File: src/rtl/display_scan_ctrl.sv
// Four-digit seven-segment scan controller: rotates the anodes, snapshots BCD digits
// once per frame so the display never tears, and blanks the adjust field while blinking.
module display_scan_ctrl #(
  parameter int SCAN_DIV   = 100000,
  parameter int BLINK_DIV  = 25000000,
  parameter bit ACTIVE_LOW = 1'b1
) (
  input  logic       clk,
  input  logic       rst,
  input  logic [3:0] min_tens,
  input  logic [3:0] min_ones,
  input  logic [3:0] sec_tens,
  input  logic [3:0] sec_ones,
  input  logic       blink_enable,
  input  logic       sel_minutes,
  input  logic       sel_seconds,
  output logic [3:0] an,
  output logic [3:0] digit,
  output logic       dp,
  output logic       blank,
  output logic       frame_start
);

  localparam int SW = (SCAN_DIV > 1) ? $clog2(SCAN_DIV) : 1;
  localparam int BW = (BLINK_DIV > 1) ? $clog2(BLINK_DIV) : 1;
  localparam logic [3:0] AN_OFF = ACTIVE_LOW ? 4'b1111 : 4'b0000;

  logic [SW-1:0]     scan_cnt, scan_cnt_nx;
  logic [1:0]        idx, idx_nx;
  logic [3:0][3:0]   shadow, shadow_nx;
  logic              load_pend, load_pend_nx;
  logic [BW-1:0]     blink_cnt, blink_cnt_nx;
  logic              blink_phase, blink_phase_nx;

  logic              scan_wrap;
  logic              frame_wrap;
  logic [3:0]        an_nx, an_on, onehot;
  logic [3:0]        digit_nx;
  logic              dp_nx, blank_nx, frame_start_nx, field_sel;

  always_ff @(posedge clk) begin
    if (rst) begin
      scan_cnt    <= '0;
      idx         <= 2'd0;
      shadow      <= '0;
      load_pend   <= 1'b1;
      blink_cnt   <= '0;
      blink_phase <= 1'b0;
    end else begin
      scan_cnt    <= scan_cnt_nx;
      idx         <= idx_nx;
      shadow      <= shadow_nx;
      load_pend   <= load_pend_nx;
      blink_cnt   <= blink_cnt_nx;
      blink_phase <= blink_phase_nx;
    end
  end

  always_comb begin
    scan_wrap   = (scan_cnt == SW'(SCAN_DIV - 1));
    frame_wrap  = scan_wrap && (idx == 2'd3);
    scan_cnt_nx = scan_wrap ? '0 : scan_cnt + SW'(1);
    idx_nx      = scan_wrap ? idx + 2'd1 : idx;
    // shadow is indexed by idx: [0]=sec_ones ... [3]=min_tens
    shadow_nx   = (frame_wrap || load_pend) ?
                  {min_tens, min_ones, sec_tens, sec_ones} : shadow;
    load_pend_nx = 1'b0;

    blink_cnt_nx   = '0;
    blink_phase_nx = 1'b0;
    if (blink_enable) begin
      if (blink_cnt == BW'(BLINK_DIV - 1)) begin
        blink_cnt_nx   = '0;
        blink_phase_nx = ~blink_phase;
      end else begin
        blink_cnt_nx   = blink_cnt + BW'(1);
        blink_phase_nx = blink_phase;
      end
    end
  end

  always_comb begin
    field_sel      = idx[1] ? sel_minutes : sel_seconds;
    blank_nx       = blink_enable & blink_phase & field_sel;
    onehot         = 4'b0001 << idx;
    an_on          = blank_nx ? 4'b0000 : onehot;
    an_nx          = ACTIVE_LOW ? ~an_on : an_on;
    dp_nx          = ((idx == 2'd2) && !blank_nx) ^ ACTIVE_LOW;
    digit_nx       = shadow[idx];
    // scan_cnt==0 at idx 0 also occurs right after reset; load_pend masks that frame
    frame_start_nx = (scan_cnt == '0) && (idx == 2'd0) && !load_pend;
  end

  always_ff @(posedge clk) begin
    if (rst) begin
      an          <= AN_OFF;
      digit       <= 4'd0;
      dp          <= ACTIVE_LOW;
      blank       <= 1'b1;
      frame_start <= 1'b0;
    end else begin
      an          <= an_nx;
      digit       <= digit_nx;
      dp          <= dp_nx;
      blank       <= blank_nx;
      frame_start <= frame_start_nx;
    end
  end

endmodule

File: config.mk
export PLATFORM = ihp-sg13g2
export DESIGN_NAME = display_scan_ctrl
export DESIGN_NICKNAME = d
export VERILOG_FILES = /design/src/rtl/display_scan_ctrl.sv
export SDC_FILE = /design/constraint.sdc
export NUM_CORES = 1
export LEC_CHECK = 0
export ABC_AREA = 0
export BUFFER_PORTS_ARGS = -buffer_cell sg13g2_buf_4
export CORE_MARGIN = 35
export CORE_UTILIZATION = 24
export CTS_BUF_LIST = sg13g2_buf_4
export CTS_CLUSTER_DIAMETER = 60
export CTS_CLUSTER_SIZE = 8
export DETAILED_ROUTE_END_ITERATION = 7
export PLACE_DENSITY = 0.4
export SLEW_MARGIN = 20
export SYNTH_ARGS = -nofsm -noshare
export SYNTH_HDL_FRONTEND = slang
export SYNTH_SLANG_ARGS = --single-unit
File: constraint.sdc
create_clock -name clk -period 1.4 [get_ports clk]
set_input_delay 0.42 -clock clk [delete_from_list [all_inputs] [get_ports clk]]
set_output_delay 0.42 -clock clk [all_outputs]
set_load 0.02 [all_outputs]
==> impl_metrics.prom, run 1 <==
# TYPE chip_impl_metric gauge
chip_impl_info{name="run_status",value="finished with violations"} 1
chip_impl_info{name="violations",value="max-fanout violations"} 1
chip_impl_metric{name="die_w",unit="um"} 230
chip_impl_metric{name="numClockSinks",unit=""} 72
chip_impl_metric{name="postSynthRegisterBits",unit=""} 72
chip_impl_metric{name="total_power",unit="mW"} 3.97
chip_impl_metric{name="fin_crit",unit="ps"} 1290
chip_impl_metric{name="number_of_antenna_violations_at_the_first_check_in_global_routing",unit=""} 0
chip_impl_metric{name="fin_area",unit="um^2"} 7580
chip_impl_metric{name="vdd.ir_drop.worst",unit="V"} 0.00268
chip_impl_metric{name="critPathMaxFanout",unit=""} 8
chip_impl_metric{name="placementRows",unit=""} 41
chip_impl_info{name="setup_repair_after_global_routing_missed_its_margin",value="false"} 1
chip_impl_metric{name="synth-seq-area-share",unit="%"} 57.2
chip_impl_metric{name="wl_per_cell",unit="um"} 22.7
chip_impl_metric{name="cts_buffers",unit=""} 17
chip_impl_metric{name="postRouteWirelength",unit="um"} 10300
chip_impl_metric{name="relSlewSlack",unit="%"} 90.3
chip_impl_info{name="most-common-layout-cells",value="dfrbpq_1 (72), tiehi (72), nor2_1 (50)"} 1
chip_impl_metric{name="maximum_number_of_pins_on_one_net_before_global_route_repair",unit=""} 17
chip_impl_metric{name="postSynthAreaPerCell",unit="um^2"} 20.1
chip_impl_metric{name="track_usage",unit="%"} 2.75
chip_impl_metric{name="area_growth_syn_to_layout",unit="%"} 22.9
chip_impl_metric{name="fin_setup_tns",unit="ps"} 0
chip_impl_metric{name="die_h",unit="um"} 230
chip_impl_metric{name="fin_worst_hold_slack",unit="ps"} 301
chip_impl_metric{name="worst_setup_hold_path_clk_slew",unit="ps"} 40
chip_impl_info{name="clock_tree_from_tritoncts",value="done"} 1
chip_impl_metric{name="cts.hold.buffers_added",unit=""} 0
chip_impl_metric{name="metal4_wire_length",unit="um"} 0
chip_impl_metric{name="final-setup-viol-count",unit=""} 0
chip_impl_metric{name="dp_hpwl",unit="um"} 8080
chip_impl_metric{name="die-area",unit="um^2"} 53000
chip_impl_metric{name="drt_first_pass_iters",unit=""} 4
chip_impl_metric{name="skew",unit="ps"} 5.46
chip_impl_metric{name="grt_remaining_overflow",unit=""} 0
chip_impl_metric{name="core",unit="um^2"} 24800
chip_impl_metric{name="worst_ep_arrival_time",unit="ps"} 1470
chip_impl_metric{name="placed_area",unit="um^2"} 7260
chip_impl_info{name="hold_path_class",value="in -> reg"} 1
chip_impl_metric{name="n_antenna_cell",unit=""} 0
chip_impl_metric{name="post_route_cells_drive_above_1_share",unit="%"} 12.7
chip_impl_metric{name="cts-htree-levels",unit=""} 4
chip_impl_info{name="clockRootBuffer",value="buf_4"} 1
chip_impl_metric{name="timing.max_cap.violations",unit=""} 0
chip_impl_metric{name="wire_length_of_the_first_global_routing_pass",unit="um"} 15900
chip_impl_metric{name="design.portCount",unit=""} 32
chip_impl_metric{name="first_global_vias",unit=""} 2399
chip_impl_metric{name="max-clock-path-buffers",unit=""} 2
chip_impl_metric{name="ys_warn_count",unit=""} 1
chip_impl_metric{name="globalplace.congestion",unit=""} 0.473
chip_impl_metric{name="drc_errors",unit=""} 0
chip_impl_metric{name="ant_nets",unit=""} 0
chip_impl_info{name="critical_path.startpoint_type",value="flop"} 1
chip_impl_metric{name="fillcell_total",unit=""} 1669
chip_impl_metric{name="postLayoutSetupSlackWorst",unit="ps"} 107
chip_impl_metric{name="synthDistinctLibCells",unit=""} 27
chip_impl_metric{name="buffer_ports.inserted",unit=""} 31
chip_impl_metric{name="dpl_worst_slack",unit="ps"} 20.8
chip_impl_metric{name="p_leak",unit="nW"} 1100
chip_impl_metric{name="post_synth_inst_count",unit=""} 307
chip_impl_metric{name="timing.critical_path.required",unit="ps"} 1570
chip_impl_metric{name="tap-cell-count",unit=""} 0
chip_impl_info{name="critical_path.endpoint_type",value="flop"} 1
chip_impl_info{name="yosys_most_used_dff",value="dfrbpq_1"} 1
chip_impl_metric{name="wire_length_on_metal2",unit="um"} 6120
chip_impl_metric{name="post-route-period-util",unit="%"} 92.4
chip_impl_metric{name="worstMarginPinSlew",unit="ps"} 244
chip_impl_metric{name="max_fanout_violation_count",unit=""} 1
chip_impl_metric{name="via_per_inst",unit=""} 4.91
chip_impl_metric{name="nets",unit=""} 470
chip_impl_info{name="timing.setup.critical_path_class",value="reg -> reg"} 1
chip_impl_metric{name="mappedNetlistArea",unit="um^2"} 6170
chip_impl_metric{name="power.density",unit="nW/um^2"} 523
chip_impl_metric{name="metal3_layer_wire_length_in_the_routed_design",unit="um"} 4190
chip_impl_metric{name="hold_viol",unit=""} 0
chip_impl_metric{name="worstSkewPairLatency",unit="ps"} 290
chip_impl_metric{name="routed-via-count",unit=""} 2236
chip_impl_metric{name="achievable-frequency",unit="GHz"} 0.773
chip_impl_metric{name="starting_utilization_of_the_core_area",unit="%"} 24.9
chip_impl_metric{name="number_of_pins_exceeding_their_max_slew_limit_in_the_final_report",unit=""} 0
chip_impl_metric{name="drt_iter0_markers",unit=""} 71
layout make-up:
type,count,area (um^2),area share [%]
Sequential cell,72,3530,46.5
Multi-Input combinational cell,214,2460,32.5
Timing Repair Buffer,68,757,9.98
Tie cell,72,523,6.89
Clock buffer,17,247,3.26
Clock inverter,8,43.5,0.575
Inverter,4,21.8,0.287
critical path, stage by stage, from the launching register on:
cell and delay (ps):
dfrbpq_1 200, and4_1 190, nand4_1 190, o21ai_1 130
buf_2 140, buf_8 110, mux2_1 160, nor2b_1 70
per-layer routing:
metal	track usage, %	vias to the layer above	share of wire [%]
Metal3	4.32	0	41
Metal1	-	1314	-
Metal4	0	0	0
Metal5	0	-	0
Metal2	6.97	922	59
registers in the layout (all words and copies together) (netlist names):
register,count
frame_start,1
blank,1
blink_cnt,25
shadow,16
an,4
digit,4
blink_phase,1
scan_cnt,17
idx,2
load_pend,1
power breakdown:
| group | internal (mW) | switching (mW) |
|---|---|---|
| clock | 0.459 | 0.494 |
| combinational | 0.103 | 0.0841 |
| sequential | 2.81 | 0.0139 |
Yosys cell counts, types with 6 or more instances:
cell      count  area share [%]
nor4_1        6             1.1
nand2_1      17             2.0
nor2b_1      20             2.9
and2_1        6            0.88
and4_1        8             1.9
buf_2         6            0.88
nand4_1      14             2.5
xnor2_1      15             3.5
nand3_1      12             1.8
xor2_1       28             6.6
mux2_1       17             5.0
nor2_1       50             5.9
buf_1         8            0.94
dfrbpq_1     72              57
metrics by stage:
stage               util [%]  instances
global route            30.6        455
global placement        29.3        430
CTS                     30.5        455
finish                  30.6        455
detailed placement      29.3        430
floorplan                  -        378
what timing repair did:
action / 4_1_cts / 5_1_grt
setup buffers: 0 / 0
endpoints found under the hold margin: 0 / 0
endpoints found under the setup margin: 0 / 38
gates resized for setup: 0 / 5
worst paths after layout:
kind | startpoint | end | slack, ps | cells after the start
setup / recovery | scan_cnt[0]$_SDFF_PP0_ | shadow[9]$_SDFFE_PP0P_ | 110 | 7
setup reg to reg | scan_cnt[0]$_SDFF_PP0_ | shadow[9]$_SDFFE_PP0P_ | 110 | 7
hold reg to reg | blink_cnt[14]$_SDFF_PP0_ | blink_cnt[14]$_SDFF_PP0_ | 320 | 2
hold / removal | rst | idx[0]$_SDFFE_PP0P_ | 300 | 2
logic make-up after synthesis:
group	share of synthesized area, %
multiplexers	7.47
other	0.118
flip-flops	57.2
XOR/XNOR	10.1
AND/OR/NAND/NOR	21.4
buffers and inverters	3.30
AO/OA/AOI/OAI	0.441
(Power assumes the default switching activity.)
==> run 2: changes to the inputs <==
--- a/config.mk
+++ b/config.mk
@@ -13,7 +13,7 @@
 export CTS_CLUSTER_DIAMETER = 60
 export CTS_CLUSTER_SIZE = 8
 export DETAILED_ROUTE_END_ITERATION = 7
-export PLACE_DENSITY = 0.4
+export PLACE_DENSITY_LB_ADDON = 0.05
 export SLEW_MARGIN = 20
 export SYNTH_ARGS = -nofsm -noshare
 export SYNTH_HDL_FRONTEND = slang
==> run 2 against run 1 <==
Net effect:
- the flow still finishes with violations (max-fanout violations)
- count of clock-buffer cells in the layout unchanged
- final cell count is 2.2% higher
- via count increased by 2.1%
- largest power group unchanged
- die area unchanged
- register-to-register slack improved by 30 ps
- routed wire length increased by 3.8%
- maximum frequency up 2.3%
- sequential power barely moved
- clock power hardly changed
- worst hold slack lost 64 ps
==> impl_metrics.prom, run 2 (synthesis results as in run 1) <==
# TYPE chip_impl_metric gauge
chip_impl_info{name="run_status",value="finished with violations"} 1
chip_impl_info{name="violations",value="max-fanout violations"} 1
chip_impl_metric{name="wire_length_of_the_first_global_routing_pass",unit="um"} 16600
chip_impl_metric{name="cts_buffers",unit=""} 17
chip_impl_metric{name="globalplace.congestion",unit=""} 0.474
chip_impl_metric{name="worstMarginPinSlew",unit="ps"} 216
chip_impl_metric{name="drt_iter0_markers",unit=""} 44
chip_impl_info{name="clock_tree_from_tritoncts",value="done"} 1
chip_impl_metric{name="min_delay_path_depth",unit=""} 1
chip_impl_metric{name="max_fanout_violation_count",unit=""} 1
chip_impl_metric{name="post-route-period-util",unit="%"} 90.3
chip_impl_metric{name="buffer_ports.inserted",unit=""} 31
chip_impl_metric{name="final-setup-viol-count",unit=""} 0
chip_impl_metric{name="critical_path_cell_count",unit=""} 7
chip_impl_metric{name="drc_errors",unit=""} 0
chip_impl_info{name="most-common-layout-cells",value="dfrbpq_1 (72), tiehi (72), nor2_1 (50)"} 1
chip_impl_metric{name="track_usage",unit="%"} 2.89
chip_impl_info{name="largest_register",value="blink_cnt"} 1
chip_impl_metric{name="worst_setup_hold_path_clk_slew",unit="ps"} 40
chip_impl_metric{name="fin_setup_tns",unit="ps"} 0
chip_impl_info{name="cp_top_family",value="simple AND/OR/NAND/NOR gates"} 1
chip_impl_info{name="timing.setup.critical_path_class",value="reg -> reg"} 1
chip_impl_metric{name="number_of_cells_traversed_by_the_worst_register_to_register_path",unit=""} 7
chip_impl_metric{name="n_antenna_cell",unit=""} 0
chip_impl_metric{name="metal4_wire_length",unit="um"} 36
chip_impl_metric{name="dp_hpwl",unit="um"} 8250
chip_impl_metric{name="ant_nets",unit=""} 0
chip_impl_metric{name="numClockSinks",unit=""} 72
chip_impl_metric{name="post-route-util",unit="%"} 31.0
chip_impl_metric{name="max-clock-path-buffers",unit=""} 2
chip_impl_metric{name="drt_first_pass_iters",unit=""} 4
chip_impl_metric{name="die_h",unit="um"} 230
chip_impl_metric{name="metal3_layer_wire_length_in_the_routed_design",unit="um"} 4330
chip_impl_metric{name="tap-cell-count",unit=""} 0
chip_impl_metric{name="p_leak",unit="nW"} 1090
chip_impl_metric{name="vdd.ir_drop.worst",unit="V"} 0.00522
chip_impl_info{name="critical-path-slowest-cell",value="dfrbpq_1"} 1
chip_impl_metric{name="starting_utilization_of_the_core_area",unit="%"} 24.9
chip_impl_metric{name="flip_flop_count_of_the_largest_register_all_copies_and_words_added",unit=""} 25
chip_impl_info{name="critical_path.startpoint_type",value="flop"} 1
chip_impl_metric{name="post_route_cells_drive_above_1_share",unit="%"} 13.5
chip_impl_metric{name="first_global_vias",unit=""} 2570
chip_impl_metric{name="design.portCount",unit=""} 32
chip_impl_metric{name="power.density",unit="nW/um^2"} 517
chip_impl_metric{name="via_per_inst",unit=""} 4.91
chip_impl_metric{name="placementRows",unit=""} 41
chip_impl_metric{name="area_growth_syn_to_layout",unit="%"} 24.4
chip_impl_info{name="setup_repair_after_global_routing_missed_its_margin",value="false"} 1
chip_impl_metric{name="skew",unit="ps"} 5.43
chip_impl_metric{name="maximum_number_of_pins_on_one_net_before_global_route_repair",unit=""} 17
chip_impl_metric{name="timing.critical_path.required",unit="ps"} 1570
chip_impl_metric{name="fin_crit",unit="ps"} 1260
chip_impl_info{name="critical_path.endpoint_type",value="flop"} 1
chip_impl_metric{name="nets",unit=""} 480
chip_impl_metric{name="die_w",unit="um"} 230
chip_impl_metric{name="wire_length_on_metal2",unit="um"} 6340
chip_impl_metric{name="routed-via-count",unit=""} 2282
chip_impl_metric{name="worstSkewPairLatency",unit="ps"} 290
chip_impl_metric{name="crit_path_max_incr_delay",unit="ps"} 210
chip_impl_metric{name="cts-htree-levels",unit=""} 4
chip_impl_info{name="hold_path_class",value="in -> reg"} 1
chip_impl_metric{name="wl_per_cell",unit="um"} 23.0
chip_impl_metric{name="grt_remaining_overflow",unit=""} 0
chip_impl_metric{name="worstPathBufferInverterCount",unit=""} 2
chip_impl_metric{name="core",unit="um^2"} 24800
chip_impl_metric{name="timing.max_cap.violations",unit=""} 0
chip_impl_metric{name="number_of_antenna_violations_at_the_first_check_in_global_routing",unit=""} 0
chip_impl_info{name="largest_registers_in_the_final_layout",value="blink_cnt: 25 flops, scan_cnt: 17 flops, shadow: 16 flops"} 1
chip_impl_metric{name="worst_ep_arrival_time",unit="ps"} 1440
chip_impl_metric{name="achievable-frequency",unit="GHz"} 0.791
chip_impl_info{name="critical_path.cell_chain",value="and4_1 > nand4_1 > o21ai_1 > buf_2 > buf_8 > mux2_1 > nor2b_1"} 1
chip_impl_metric{name="die-area",unit="um^2"} 53000
chip_impl_metric{name="postRouteWirelength",unit="um"} 10700
chip_impl_metric{name="critPathMaxFanout",unit=""} 7
chip_impl_metric{name="relSlewSlack",unit="%"} 91.4
chip_impl_metric{name="hold_viol",unit=""} 0
chip_impl_metric{name="cts.hold.buffers_added",unit=""} 0
chip_impl_metric{name="number_of_pins_exceeding_their_max_slew_limit_in_the_final_report",unit=""} 0
chip_impl_metric{name="total_power",unit="mW"} 3.97
chip_impl_metric{name="internal_reg_to_reg_setup_slack",unit="ps"} 140
chip_impl_info{name="clockRootBuffer",value="buf_4"} 1
-- run 2: changes by cell type in the layout (fill, tap and decap cells not counted) --
| cell | before | now |
|---|---|---|
| buf_1 | 32 | 36 |
| buf_2 | 3 | 7 |
| buf_4 | 48 | 49 |
| buf_8 | 2 | 3 |
| nor3_1 | 3 | 4 |
| nor3_2 | 2 | 1 |
-- run 2: layer usage --
metal | up-vias | GRT usage (%) | share of wire (%)
Metal4 | 0 | 0 | 0.34
Metal3 | 11 | 4.57 | 40
Metal1 | 1334 | - | -
Metal2 | 937 | 7.28 | 59
Metal5 | - | 0 | 0
-- run 2: final timing paths --
path,startpoint,endpoint
hold reg to reg,scan_cnt[0]$_SDFF_PP0_,scan_cnt[0]$_SDFF_PP0_
setup / recovery,scan_cnt[0]$_SDFF_PP0_,shadow[14]$_SDFFE_PP0P_
hold / removal,rst,load_pend$_DFF_P_
setup reg to reg,scan_cnt[0]$_SDFF_PP0_,shadow[14]$_SDFFE_PP0P_
-- run 2: per-stage QoR --
stage | instances | hold slack (ps) | instance area [um^2] | setup WS [ps]
3_5_place_dp | 438 | 292 | 7320 | 35.6
5_1_grt | 465 | 184 | 7670 | 3.73
2_1_floorplan | 378 | 293 | 6680 | 136
3_3_place_gp | 438 | 289 | 7320 | 51.1
6_report | 465 | 237 | 7670 | 135
4_1_cts | 463 | 212 | 7610 | 29.0
-- run 2: repair_timing --
action | in CTS | in global routing
gates resized for setup | 0 | 5
endpoints found under the setup margin | 0 | 42
setup buffers | 0 | 2
-- run 2: worst reg2reg max path: stages, from the launching register on --
cell and delay (ps):
dfrbpq_1 210, and4_1 180, nand4_1 160, o21ai_1 120, buf_2 140, buf_8 100
mux2_1 150, nor2b_1 70
-- run 2: cell type report --
class | instances | area, um^2
Sequential cell | 72 | 3530
Clock buffer | 17 | 247
Inverter | 4 | 21.8
Timing Repair Buffer | 78 | 860
Clock inverter | 8 | 43.5
Fill cell | 1670 | 17100
Tie cell | 72 | 523
Multi-Input combinational cell | 214 | 2450
-- run 2: report_power, final --
group | switching, mW | total [mW] | internal, mW
Combinational | 0.0826 | 0.187 | 0.105
Clock | 0.496 | 0.956 | 0.459
Sequential | 0.0150 | 2.83 | 2.81
==> run 3: changes to the inputs <==
--- a/config.mk
+++ b/config.mk
@@ -14,6 +14,7 @@
 export CTS_CLUSTER_SIZE = 8
 export DETAILED_ROUTE_END_ITERATION = 7
 export PLACE_DENSITY_LB_ADDON = 0.05
+export RECOVER_POWER = 25
 export SLEW_MARGIN = 20
 export SYNTH_ARGS = -nofsm -noshare
 export SYNTH_HDL_FRONTEND = slang
==> run 3 against run 2 <==
Net effect:
- the run still ends with max-fanout violations unresolved
- power fell by 0.15%
- register-to-register slack barely moved
- via count barely moved
- design area fell by 0.90%
- global-route usage did not move
- non-clock buffer count did not move
- count of clock-buffer cells in the layout did not move
- sequential cell count did not move
- utilization fell by 0.28 points
==> impl_metrics.prom, run 3 (synthesis results as in run 1) <==
# TYPE chip_impl_metric gauge
chip_impl_info{name="setup_repair_after_global_routing_missed_its_margin",value="false"} 1
chip_impl_info{name="critical_path.startpoint_type",value="flop"} 1
chip_impl_metric{name="fin_setup_tns",unit="ps"} 0
chip_impl_metric{name="max-clock-path-buffers",unit=""} 2
chip_impl_metric{name="number_of_pins_exceeding_their_max_slew_limit_in_the_final_report",unit=""} 0
chip_impl_metric{name="first_global_vias",unit=""} 2570
chip_impl_metric{name="placed_cell_count",unit=""} 438
chip_impl_metric{name="ant_nets",unit=""} 0
chip_impl_metric{name="fin_area",unit="um^2"} 7610
chip_impl_metric{name="timing.max_cap.violations",unit=""} 0
chip_impl_info{name="timing.setup.critical_path_class",value="reg -> reg"} 1
chip_impl_info{name="largest_register",value="blink_cnt"} 1
chip_impl_metric{name="tap-cell-count",unit=""} 0
chip_impl_metric{name="die_h",unit="um"} 230
chip_impl_metric{name="nets",unit=""} 480
chip_impl_metric{name="wl_per_cell",unit="um"} 23.0
chip_impl_info{name="hold_path_class",value="in -> reg"} 1
chip_impl_metric{name="postRouteWirelength",unit="um"} 10700
chip_impl_metric{name="post-route-period-util",unit="%"} 90.2
chip_impl_metric{name="area_growth_syn_to_layout",unit="%"} 23.3
chip_impl_metric{name="instances_no_fill",unit=""} 465
chip_impl_metric{name="max_fanout_violation_count",unit=""} 1
chip_impl_metric{name="die_w",unit="um"} 230
chip_impl_info{name="run_status",value="finished with violations"} 1
chip_impl_metric{name="timing.critical_path.required",unit="ps"} 1570
chip_impl_metric{name="number_of_antenna_violations_at_the_first_check_in_global_routing",unit=""} 0
chip_impl_info{name="clock_tree_from_tritoncts",value="done"} 1
chip_impl_info{name="most-common-layout-cells",value="dfrbpq_1 (72), tiehi (72), nor2_1 (50)"} 1
chip_impl_metric{name="placementRows",unit=""} 41
chip_impl_info{name="largest_registers_in_the_final_layout",value="blink_cnt: 25 flops, scan_cnt: 17 flops, shadow: 16 flops"} 1
chip_impl_metric{name="power.density",unit="nW/um^2"} 521
chip_impl_metric{name="dp_hpwl",unit="um"} 8250
chip_impl_metric{name="via_per_inst",unit=""} 4.91
chip_impl_metric{name="post_route_cells_drive_above_1_share",unit="%"} 11.2
chip_impl_metric{name="worst_setup_hold_path_clk_slew",unit="ps"} 40
chip_impl_metric{name="vdd.ir_drop.worst",unit="V"} 0.00468
chip_impl_metric{name="maximum_number_of_pins_on_one_net_before_global_route_repair",unit=""} 17
chip_impl_metric{name="critPathMaxFanout",unit=""} 7
chip_impl_metric{name="postLayoutSetupSlackWorst",unit="ps"} 137
chip_impl_metric{name="worstSkewPairLatency",unit="ps"} 290
chip_impl_metric{name="cts-htree-levels",unit=""} 4
chip_impl_metric{name="buffer_ports.inserted",unit=""} 31
chip_impl_metric{name="total_power",unit="mW"} 3.96
chip_impl_metric{name="starting_utilization_of_the_core_area",unit="%"} 24.9
chip_impl_metric{name="worst_ep_arrival_time",unit="ps"} 1440
chip_impl_metric{name="flip_flop_count_of_the_largest_register_all_copies_and_words_added",unit=""} 25
chip_impl_metric{name="cts.hold.buffers_added",unit=""} 0
chip_impl_metric{name="routed-via-count",unit=""} 2284
chip_impl_info{name="clockRootBuffer",value="buf_4"} 1
chip_impl_metric{name="cts_buffers",unit=""} 17
chip_impl_metric{name="skew",unit="ps"} 5.42
chip_impl_metric{name="relSlewSlack",unit="%"} 91.4
chip_impl_metric{name="numClockSinks",unit=""} 72
chip_impl_metric{name="p_leak",unit="nW"} 1090
chip_impl_metric{name="placed_area",unit="um^2"} 7320
chip_impl_metric{name="drt_iter0_markers",unit=""} 52
chip_impl_metric{name="drt_first_pass_iters",unit=""} 4
chip_impl_metric{name="achievable-frequency",unit="GHz"} 0.792
chip_impl_metric{name="die-area",unit="um^2"} 53000
chip_impl_metric{name="design.portCount",unit=""} 32
chip_impl_metric{name="drc_errors",unit=""} 0
chip_impl_metric{name="n_antenna_cell",unit=""} 0
chip_impl_metric{name="hold_viol",unit=""} 0
chip_impl_metric{name="worstMarginPinSlew",unit="ps"} 215
chip_impl_metric{name="globalplace.congestion",unit=""} 0.474
chip_impl_metric{name="grt_remaining_overflow",unit=""} 0
chip_impl_info{name="violations",value="max-fanout violations"} 1
chip_impl_metric{name="dpl_worst_slack",unit="ps"} 35.6
chip_impl_metric{name="track_usage",unit="%"} 2.89
chip_impl_metric{name="wire_length_of_the_first_global_routing_pass",unit="um"} 16600
chip_impl_metric{name="core",unit="um^2"} 24800
chip_impl_info{name="critical_path.endpoint_type",value="flop"} 1
chip_impl_metric{name="final-setup-viol-count",unit=""} 0
chip_impl_metric{name="fin_crit",unit="ps"} 1260
run 3: final timing paths:
kind / from / endpoint / slack [ps] / cells after the start
setup / recovery: scan_cnt[0]$_SDFF_PP0_ / shadow[14]$_SDFFE_PP0P_ / 140 / 7
hold / removal: rst / load_pend$_DFF_P_ / 290 / 1
setup reg to reg: scan_cnt[0]$_SDFF_PP0_ / shadow[14]$_SDFFE_PP0P_ / 140 / 7
hold reg to reg: scan_cnt[0]$_SDFF_PP0_ / scan_cnt[0]$_SDFF_PP0_ / 300 / 1
run 3: area by class of cell:
class / count / area [um^2]
Clock buffer: 17 / 247
Timing Repair Buffer: 78 / 791
Sequential cell: 72 / 3530
Multi-Input combinational cell: 214 / 2450
Fill cell: 1675 / 17200
Clock inverter: 8 / 43.5
Tie cell: 72 / 523
Inverter: 4 / 21.8
run 3: metrics by stage:
stage	utilization, %	hold slack (ps)
2_1_floorplan	-	293
3_3_place_gp	29.6	289
3_5_place_dp	29.6	292
4_1_cts	30.7	212
5_1_grt	30.7	263
6_report	30.7	294
run 3: report_power, final:
| group | switching, mW | internal [mW] | total [mW] |
|---|---|---|---|
| Sequential | 0.0146 | 2.81 | 2.83 |
| Clock | 0.497 | 0.459 | 0.957 |
| Combinational | 0.0827 | 0.0984 | 0.181 |
run 3: worst max-delay path, stage by stage, from the launching register on:
cell,delay (ps)
dfrbpq_1,210
and4_1,180
nand4_1,160
o21ai_1,120
buf_2,140
buf_8,100
mux2_1,150
nor2b_1,70
run 3: what timing repair did:
item | 4_1_cts | 5_1_grt
resized for setup | 0 | 5
setup endpoints to repair | 0 | 42
setup buffers | 0 | 2
run 3: metal layers:
metal / part of all wire [%] / vias to the layer above / wire length [um] / GRT usage [%]
Metal1: - / 1333 / - / -
Metal2: 59 / 940 / 6340 / 7.28
Metal3: 40 / 11 / 4330 / 4.57
Metal4: 0.34 / 0 / 36 / 0
Metal5: 0 / - / 0 / 0
